<file path="src/rtl/rfifo_drain_arb.sv">
// rtl/rfifo_drain_arb.sv - round-robin burst arbiter draining NUM_CH FIFO read ports into one stream
module rfifo_drain_arb #(
  parameter int NUM_CH    = 4,
  parameter int DATA_SIZE = 8,
  parameter int BURST_LEN = 4,
  parameter int CH_W      = 2
) (
  input  logic                        rclk,
  input  logic                        rrst,
  input  logic                        en,
  input  logic [NUM_CH-1:0]           rempty,
  input  logic [NUM_CH*DATA_SIZE-1:0] rdata,
  output logic [NUM_CH-1:0]           rinc,
  output logic [DATA_SIZE-1:0]        out_data,
  output logic                        out_valid,
  input  logic                        out_ready,
  output logic [CH_W-1:0]             out_ch,
  output logic                        busy
);

  localparam int CNT_W = $clog2(BURST_LEN) + 1;
  localparam logic [0:0] IDLE  = 1'b0;
  localparam logic [0:0] GRANT = 1'b1;
  localparam logic [CNT_W-1:0] CNT_LAST = CNT_W'(BURST_LEN - 1);

  logic [0:0]       state;
  logic [CH_W-1:0]  grant;
  logic [CH_W-1:0]  last;
  logic [CNT_W-1:0] cnt;
  logic [CH_W-1:0]  pick;
  logic             any_req;
  logic             grant_empty;
  logic             pop;

  // Search starts just after the last served channel so it becomes lowest priority.
  always_comb begin
    pick    = '0;
    any_req = 1'b0;
    for (int k = 1; k <= NUM_CH; k++) begin
      int idx;
      idx = (int'(last) + k) % NUM_CH;
      if (!any_req && !rempty[CH_W'(idx)]) begin
        pick    = CH_W'(idx);
        any_req = 1'b1;
      end
    end
  end

  always_comb begin
    out_data    = rdata[DATA_SIZE-1:0];
    grant_empty = rempty[0];
    for (int i = 0; i < NUM_CH; i++) begin
      if (grant == CH_W'(i)) begin
        out_data    = rdata[i*DATA_SIZE +: DATA_SIZE];
        grant_empty = rempty[i];
      end
    end
  end

  // Reset gates the strobe combinationally so a reset cycle never pops a word.
  assign out_valid = (state == GRANT) && en && !grant_empty && !rrst;
  assign pop       = out_valid && out_ready;
  assign out_ch    = grant;
  assign busy      = (state == GRANT);

  always_comb begin
    rinc = '0;
    for (int i = 0; i < NUM_CH; i++) begin
      rinc[i] = pop && (grant == CH_W'(i));
    end
  end

  always_ff @(posedge rclk) begin
    if (rrst) begin
      state <= IDLE;
      grant <= '0;
      last  <= CH_W'(NUM_CH - 1);
      cnt   <= '0;
    end else if (state == IDLE) begin
      if (en && any_req) begin
        grant <= pick;
        cnt   <= '0;
        state <= GRANT;
      end
    end else begin
      if (!en || grant_empty || (pop && cnt == CNT_LAST)) begin
        state <= IDLE;
        last  <= grant;
      end else if (pop) begin
        cnt <= cnt + CNT_W'(1);
      end
    end
  end

endmodule
</file>
<file path="config.mk">
export PLATFORM = asap7
export DESIGN_NAME = rfifo_drain_arb
export DESIGN_NICKNAME = d
export VERILOG_FILES = /design/src/rtl/rfifo_drain_arb.sv
export SDC_FILE = /design/constraint.sdc
export NUM_CORES = 1
export LEC_CHECK = 0
export BUFFER_PORTS_ARGS = -buffer_cell BUFx4_ASAP7_75t_R
export CAP_MARGIN = 40
export CORE_MARGIN = 1
export CORE_UTILIZATION = 47
export CORNER = BC
export CTS_CLUSTER_DIAMETER = 20
export DETAILED_ROUTE_END_ITERATION = 10
export GPL_ROUTABILITY_DRIVEN = 1
export GPL_TIMING_DRIVEN = 0
export PLACE_DENSITY = 0.81
export SYNTH_ARGS = -nofsm -noshare
export SYNTH_HDL_FRONTEND = slang
export SYNTH_SLANG_ARGS = --single-unit
</file>
<file path="constraint.sdc">
# times in ps, capacitances in fF
create_clock -name rclk -period 240 [get_ports rclk]
set_clock_uncertainty 20 [all_clocks]
set_input_delay 36 -clock rclk [delete_from_list [all_inputs] [get_ports rclk]]
set_output_delay 36 -clock rclk [all_outputs]
set_load 1 [all_outputs]
</file>
# Yosys cells after proc, flatten, opt, wreduce, memory -nomap -nowiden

Index checks and enable logic that the tools add are counted.

Add/sub/neg operators: 5
Reduce and logical (&&, ||, !) cells: 28
Multiplexer cells: 33
Magnitude comparators: 4
Bitwise logic cells: 1
Equal/unequal tests: 6

Operators by type and width:

| cell                                                                     | count |
|---|---|
| 8-bit 2-to-1 mux                                                         | 3 |
| 1-bit 2-to-1 mux                                                         | 18 |
| 2-bit by 4-bit < comparator with 1-bit output (second input constant)    | 4 |
| 1-bit logical AND                                                        | 13 |
| 3-bit 2-to-1 mux                                                         | 4 |
| 1-bit binary-select mux with 2-bit select                                | 4 |
| 1-bit logical NOT                                                        | 8 |
| 2-bit 2-to-1 mux                                                         | 4 |
| 2-bit by 1-bit adder with 2-bit output (second input constant)           | 2 |
| 2-bit adder (second input constant)                                      | 2 |
| 2-bit == test (second input constant)                                    | 2 |
| 2-bit AND reduction                                                      | 2 |
| 3-bit by 1-bit adder with 3-bit output (second input constant)           | 1 |
| 3-bit by 2-bit == test with 1-bit output (second input constant)         | 1 |
| 3-bit AND reduction                                                      | 1 |
| 2-bit by 1-bit == test with 1-bit output (second input constant)         | 1 |
| 2-bit logical NOT                                                        | 1 |
| 1-bit logical OR                                                         | 2 |
| 2-bit by 1-bit inequality test with 1-bit output (second input constant) | 1 |
| 2-bit inequality test (second input constant)                            | 1 |
| 2-bit nonzero test                                                       | 1 |
| 1-bit inverter                                                           | 1 |

Bits of input ports: 40
Register bits after elaboration: 8
Logic and storage cells: 81

# Longest topological paths before layout

Gate-level depths: netlist of the first run.

Word-level depth: 16
Mapped depth: 6
Gate-level depth less buffers: 5

# Worst setup path after synthesis of the first run

No wires, ideal clock.

Path kind: register to output
Start: reg grant[1], in the netlist out_ch[1]
End: out rinc[0]
Data required time: 184.0 ps
Arrival: 155.8 ps
Cell stages (with the launch flop): 7
Setup slack: 28.2 ps
Cells stage by stage: DFFHQNx1 INVx2 OA211x2 AO32x1 BUFx6f AND3x1 AND3x1

Longest elaborated chain between the ends: 9

Ends and longest elaborated chain:

| element                                  | line | RTL |
|---|---|---|
| from (decl)                              | 27   | `logic [CH_W-1:0] grant;` |
| from (signal assigned)                   | 81   | `grant <= pick;` |
| 2-bit by 1-bit == test with 1-bit output | 53   | `if (grant == CH_W'(i)) begin` |
| 1-bit 2-to-1 mux (3 in series)           | 53   |  |
| 1-bit logical NOT                        | 61   | `assign out_valid = (state == GRANT) && en && !grant_empty && !rrst;` |
| 1-bit logical AND (2 in series)          | 61   |  |
| 1-bit logical AND                        | 62   | `assign pop = out_valid && out_ready;` |
| 1-bit logical AND (*)                    | 69   | `rinc[i] = pop && (grant == CH_W'(i));` |
| to (decl)                                | 13   | `output logic [NUM_CH-1:0] rinc,` |

Mark *: on every way between the ends. The rest lies on a longest branch, timed or not.

# Worst setup path in the final report of the first run

Start: reg grant[1], in the netlist out_ch[1]
End: out rinc[1]

Longest elaborated chain between the ends: 9

Ends and longest elaborated chain:

| element                                  | line |
|---|---|
| 2-bit by 1-bit == test with 1-bit output | 53, 69 |
| 1-bit 2-to-1 mux (3 in series)           | 53 |
| 1-bit logical NOT                        | 61 |
| 1-bit logical AND (2 in series)          | 61 |
| 1-bit logical AND                        | 62 |
| 1-bit logical AND (*)                    | 69 |

Marked as above.

==> results of run 1 <==
per-stage QoR:
stage               std cells  instance area [sq um]  power (uW)  worst slack, ps  utilization, %
floorplan                 139                   14.0         130             28.2               -
global placement          230                   20.6         173             5.62            74.2
detailed placement        230                   20.6         175             4.23            74.2
CTS                       237                   21.3         211            -11.9            77.0
global route              236                   21.2         216            -8.34            76.7
finish                    236                   21.2         209            -2.69            76.7
flip-flops by register name, summed over array words and instances, names as in the netlist:
| signal | flops |
|---|---|
| cnt | 3 |
| last | 2 |
| out_ch | 2 |
| busy | 1 |
kinds of logic (layout without fill, tap and decap cells):
| family | count (synthesis) | in the layout | synth area share [%] |
|---|---|---|---|
| AND/OR/NAND/NOR | 56 | 56 | 35.3 |
| buffers and inverters | 25 | 84 | 10.9 |
| AO/OA/AOI/OAI | 50 | 50 | 37.2 |
| flip-flops | 8 | 8 | 16.6 |
layout by cell type, fill, tap and decap left out, types with 5 or more instances in the layout:
cell type,n
AND2x2,17
BUFx4,48
BUFx2,12
INVx1,12
DFFHQNx1,6
AO21x1,24
BUFx4f,6
AND3x1,5
NAND2x1,8
OA21x2,14
OR2x2,8
NOR2x1,9
area by class of cell:
class	count	share of cell area, %
buffer	10	3.64
clock buffer	3	1.03
inverter	14	3.09
multi-input combinational	106	48.5
sequential	8	11.1
tap	38	5.22
timing repair buffer	57	27.5
worst max-delay path, delay by kind of cell, from the launching register on:
family	cells	cell delay [ps]
simple gates	2	42
flops	1	50
buf+inv	2	25
compound gates	2	42
cells in the mapped netlist (all sizes together):
cell type  count  share of area [%]
BUF           11                6.2
AND3           6                3.7
OR2            8                5.0
AO211          2                3.3
AO32           2                1.7
OA211          4                3.3
AOI21          3                2.5
INV           14                4.7
OA21          14                 10
NAND2          8                5.0
DFFHQN         8                 17
OR3            4                2.5
AND2          17                 11
AO21          24                 15
AND4           3                2.2
OR4            1               0.73
AOI211         1                1.2
NOR2           9                5.6
layer usage:
layer	wire length (um)	part of all wire [%]	vias to the layer above	GRT usage [%]
M1	-	-	589	-
M2	133	36	711	19.1
M3	166	45	119	16.5
M4	50	14	29	2.90
M5	20	5.4	0	2.66
M6	0	0	0	0
M7	0	0	-	0
timing repair:
item / in CTS / in global routing
setup buffers: 4 / 0
hold endpoints to repair: 0 / 0
pin swaps: 4 / 1
gates resized for setup: 8 / 3
endpoints found under the setup margin: 13 / 13
final timing paths:
kind	endpoint	depth (start not counted)	startpoint
max	rinc[1]	6	out_ch[1]
min	out_ch[0]	2	rrst
min reg2reg	cnt[2]	2	cnt[2]
max reg2reg	busy	7	out_ch[1]
power by group through the flow:
stage                     Combinational (uW)  Clock [uW]  Sequential (uW)
final                                    119        33.2             56.7
after global routing                     124        34.5             56.9
after CTS                                121        33.3             56.6
after detailed placement                 116           0             58.3
after global placement                   115           0             58.3
after floorplan                         71.5           0             58.0
==> results.json, run 1 <==
{
  "ff2ff_setup_slack_ps": 34,
  "crit_fanout": 5,
  "vias_per_cell": 6.14,
  "rsz0062_at_grt": "yes",
  "startpoint_type": "flip-flop",
  "clkLatencyLatePin_ps": 27,
  "n_fill_cell": 150,
  "pwr-share-comb_pct": 57.0,
  "cts_root_buffer": "BUFx2",
  "required_ps": 184,
  "vias": 1448,
  "maxCapViolations": 0,
  "avgSynthCellArea_sq_um": 0.101,
  "ys_warn_count": 1,
  "regArea_sq_um": 2.36,
  "drt_iter0_drc": 19,
  "whs_ps": 4.95,
  "maxSlewHeadroom_pct": 86.2,
  "maxSlewViolCount": 0,
  "ctsHoldBuffers": 0,
  "diodes": 0,
  "critPathArrivalTime_ps": 187,
  "std_cell_rows": 19,
  "clk_pin_slew_ps": 12,
  "synth_area_sq_um": 14.0,
  "io_pins": 56,
  "drc": 0,
  "pwr-share-seq_pct": 27.1,
  "syn_inst": 139,
  "intPower_uw": 147,
  "period_needed_ps": 243,
  "grt_max_degree": 11,
  "grt.total_usage_pct": 8.44,
  "swShare_pct": 29.9,
  "die_x_um": 7.47,
  "die-area_sq_um": 55.7,
  "drive_gt1_share_pct": 60.6,
  "worstHoldPathType": "in2reg",
  "cpPeakStageDelay_ps": 50,
  "run_status": "finished, violations left",
  "routed_wl_um": 370,
  "htreeDepth": 1,
  "setup_viol": 12,
  "p_leak_uw": 0.0147,
  "start_util_pct": 50.7,
  "grt_overflow": 0,
  "min_period_over_period_pct": 101,
  "finalHoldViolCount": 0,
  "syn_nets": 179,
  "tns_ps": -21.8,
  "switching_power_uw": 62.6,
  "ys_seq_elements": 8,
  "syn_to_final_growth_pct": 51.3,
  "failed_checks": "negative setup slack",
  "cp_slowest_cell": "DFFHQNx2",
  "fmax_mhz": 4120,
  "routedWlPerCell_um": 1.57,
  "ys_seq_area_share_pct": 16.6,
  "worstMarginPinSlew_ps": 44.3,
  "cts_made_buffers": 3,
  "portBuffers": 53,
  "grt_pass1_wl_um": 634,
  "dr.pass1.iters": 3,
  "cp_cell_sequence": "INVx2 > OA211x2 > AO32x1 > AND3x4 > AND3x1 > BUFx4f",
  "final_nets": 240,
  "multi_input_area_sq_um": 10.3,
  "final_antenna_net_count": 0,
  "tritoncts": "built",
  "core_sq_um": 27.7,
  "die_h_um": 7.47,
  "cts.sinks": 8,
  "hpwl_um": 312,
  "critPathKind": "reg2out",
  "cp-end-kind": "primary output",
  "power-per-cell-area_nw_per_um2": 9850,
  "clock_path_buffers": 2,
  "timing.final.ws_setup_ps": -2.69,
  "grt_pass1_vias": 1372,
  "pwr-share-clk_pct": 15.9,
  "synth_cell_type_count": 21,
  "peakVddDrop_mv": 4.74,
  "gp_congestion": 0.499
}
No activity file was read; power rests on OpenSTA's default activity.
==> run 2, diff against run 1 <==
--- a/config.mk
+++ b/config.mk
@@ -5,16 +5,17 @@
 export SDC_FILE = /design/constraint.sdc
 export NUM_CORES = 1
 export LEC_CHECK = 0
+export ABC_AREA = 1
 export BUFFER_PORTS_ARGS = -buffer_cell BUFx4_ASAP7_75t_R
 export CAP_MARGIN = 40
 export CORE_MARGIN = 1
-export CORE_UTILIZATION = 47
+export CORE_UTILIZATION = 52
 export CORNER = BC
 export CTS_CLUSTER_DIAMETER = 20
 export DETAILED_ROUTE_END_ITERATION = 10
 export GPL_ROUTABILITY_DRIVEN = 1
 export GPL_TIMING_DRIVEN = 0
-export PLACE_DENSITY = 0.81
+export PLACE_DENSITY = 0.86
 export SYNTH_ARGS = -nofsm -noshare
 export SYNTH_HDL_FRONTEND = slang
 export SYNTH_SLANG_ARGS = --single-unit
==> constraint.sdc (replaced) <==
# times in ps, capacitances in fF
create_clock -name rclk -period 300 [get_ports rclk]
set_clock_uncertainty 20 [all_clocks]
set_input_delay 45 -clock rclk [delete_from_list [all_inputs] [get_ports rclk]]
set_output_delay 45 -clock rclk [all_outputs]
set_load 1 [all_outputs]
==> results.json, run 2 <==
{
  "run_status": "completed",
  "r2r-end": "cnt[1]",
  "cts.sinks": 8,
  "cp_slowest_cell": "DFFHQNx1",
  "syn_to_final_growth_pct": 42.1,
  "grt_max_degree": 11,
  "critPathKind": "reg2out",
  "synth_comb_area_leader": "compound AO/OA/AOI/OAI gates",
  "cpLargestDelayFamily": "simple AND/OR/NAND/NOR gates",
  "layoutNonFillerInstCount": 255,
  "routed_wl_um": 400,
  "worstMarginPinSlew_ps": 65.9,
  "portBuffers": 54,
  "synthAdderAreaFrac_pct": 0,
  "switching_power_uw": 102,
  "maxSlewViolCount": 0,
  "htreeDepth": 1,
  "swShare_pct": 39.3,
  "maxCapViolations": 0,
  "dr.pass1.iters": 2,
  "place_inst": 252,
  "cp_cell_sequence": "BUFx2 > NOR2x1 > AOI21x1 > INVx1 > AOI21x1 > AND3x1 > AND3x1 > BUFx4",
  "required_ps": 235,
  "hold_depth": 2,
  "drc": 0,
  "gp_congestion": 0.533,
  "vias_per_cell": 6.02,
  "setup_viol": 0,
  "clkLatencyLatePin_ps": 28,
  "reg2regPathDepth": 10,
  "startpoint_type": "flip-flop",
  "die_x_um": 7.61,
  "critPathArrivalTime_ps": 223,
  "die_h_um": 7.61,
  "worstHoldPathType": "in2reg",
  "syn_inst": 158,
  "yosysMostFrequentCell": "INVx1",
  "diodes": 0,
  "crit_fanout": 10,
  "synthFlopType": "DFFHQNx1",
  "syn_nets": 198,
  "cts_setup_buffers": 0,
  "ctsHoldBuffers": 0,
  "io_pins": 56,
  "rsz0062_at_grt": "no",
  "yosys.area.top_type": "DFFHQNx1",
  "die-area_sq_um": 58.0,
  "clk_pin_slew_ps": 12,
  "vias": 1535,
  "grt_overflow": 0,
  "tritoncts": "built",
  "cts_made_buffers": 3,
  "std_cell_rows": 20,
  "grt_pass1_wl_um": 659,
  "synth_cell_type_count": 28,
  "r2r_start": "last[0]",
  "synthArstFlopShare_pct": 0,
  "hpwl_um": 360,
  "cp-end-kind": "primary output",
  "ys_seq_area_share_pct": 14.2,
  "grt.total_usage_pct": 8.54,
  "cpPeakStageDelay_ps": 40,
  "fmax_mhz": 3470,
  "min_period_over_period_pct": 96.0,
  "worst-path-buf-inv": 3,
  "start_util_pct": 54.6,
  "drt_iter0_drc": 28,
  "layout_common_cells": "BUFx4 (54), INVx1 (28), NOR2x1 (20), AO21x1 (18), AOI21x1 (14)",
  "largest_reg_flops": 3,
  "ff2ff_setup_slack_ps": 65,
  "ys_seq_elements": 8,
  "final_common_cell": "BUFx4",
  "largest-register": "cnt",
  "hold_end": "cnt[2]",
  "final_nets": 257,
  "pwr-share-seq_pct": 18.8,
  "yosys.area_share.xor_xnor_pct": 2.94,
  "avgSynthCellArea_sq_um": 0.104,
  "n_fill_cell": 166,
  "peakVddDrop_mv": 6.33,
  "pwr-share-clk_pct": 10.4,
  "synth_area_sq_um": 16.4,
  "ys_warn_count": 1,
  "synth_area_leaders": "DFFHQNx1 (14%), NOR2x1 (11%), AOI21x1 (10%), AO21x1 (9.6%), OA21x2 (8.1%)",
  "cts_resized": 0,
  "clock_path_buffers": 2,
  "finalHoldViolCount": 0,
  "drive_gt1_share_pct": 45.6,
  "period_needed_ps": 288,
  "min_from": "rrst",
  "synth_compound_area_share_pct": 40.1,
  "core_sq_um": 30.0,
  "synth-simple-area-share_pct": 30.0,
  "synth_commonest_cells": "INVx1 (28), NOR2x1 (20), AO21x1 (18)",
  "yosysTopAreaCellShare_pct": 14.2,
  "p_leak_uw": 0.0144,
  "grt_pass1_vias": 1503,
  "pwr-share-comb_pct": 70.8,
  "final_antenna_net_count": 0,
  "maxSlewHeadroom_pct": 79.4,
  "tns_ps": 0,
  "power-per-cell-area_nw_per_um2": 11200,
  "routedWlPerCell_um": 1.57,
  "cts_root_buffer": "BUFx2",
  "intPower_uw": 158
}
## run 2: cell count changes after synthesis, moves of 7 or more
cell	delta
AOI21x1	+11
OR2x2	-7
AND2x2	-8
OAI21x1	+8
NOR2x1	+11
INVx1	+16
## run 2: power groups by stage
| stage | sequential (uW) | combinational [uW] | clock [uW] |
|---|---|---|---|
| 6_report | 49.0 | 184 | 27.1 |
| 5_1_grt | 49.1 | 192 | 28.2 |
| 3_3_place_gp | 50.2 | 182 | 0 |
| 2_1_floorplan | 50.0 | 131 | 0 |
| 4_1_cts | 49.0 | 185 | 27.0 |
| 3_5_place_dp | 50.3 | 185 | 0 |
## run 2: stage by stage
stage | total power (uW) | util, % | setup slack [ps] | instance area, sq um | hold WS (ps)
floorplan | 181 | - | 73.4 | 16.4 | 33.1
global placement | 232 | 76.8 | 46.7 | 23.1 | 35.4
detailed placement | 235 | 76.8 | 44.2 | 23.1 | 36.7
CTS | 261 | 77.5 | 13.0 | 23.3 | 11.2
global route | 269 | 77.5 | 5.10 | 23.3 | 11.0
finish | 261 | 77.5 | 11.9 | 23.3 | 11.2
## run 2: worst reg2reg max path: stages, from the launching register on
cell	delay, ps
DFFHQNx1	47
BUFx12f	20
INVx3	8
NAND2x1	9
AND3x2	26
NOR2x2	12
NAND3x1	17
OAI21x1	28
INVx4	19
OAI21x1	10
AOI21x1	9
## run 2: cell type report
type	instances	area, sq um	area share, %
multi-input combinational	113	12.0	51.4
timing repair buffer	54	5.51	23.7
sequential	8	2.33	10.0
inverter	30	1.39	5.95
tap	40	1.17	5.01
buffer	7	0.700	3.01
clock buffer	3	0.219	0.939
## run 2: how the worst max path moves through the flow
stage | startpoint | to | slack [ps] | cells past startpoint
after floorplan | out_ch[0] | rinc[0] | 73 | 7
final | out_ch[0] | rinc[0] | 12 | 8
after detailed placement | out_ch[0] | rinc[0] | 44 | 8
after global placement | out_ch[0] | rinc[0] | 47 | 8
after global routing | out_ch[0] | rinc[0] | 5 | 8
after CTS | out_ch[0] | rinc[0] | 13 | 8
## run 2: per-layer routing
layer | part of all wire [%] | track usage, % | routed length (um)
M2 | 36 | 19.2 | 145
M3 | 47 | 17.3 | 189
M4 | 11 | 1.84 | 42
M5 | 5.5 | 3.25 | 22
M6 | 0 | 0 | 0
M7 | 0 | 0 | 0
## run 2: cells by family (layout without fill, tap and decap cells)
logic type,Yosys count,in the layout
buffers and inverters,37,94
DFF,8,8
and+or+nand+nor,50,50
AOI/OAI and AO/OA,60,60
xor gates and xnor gates,3,3
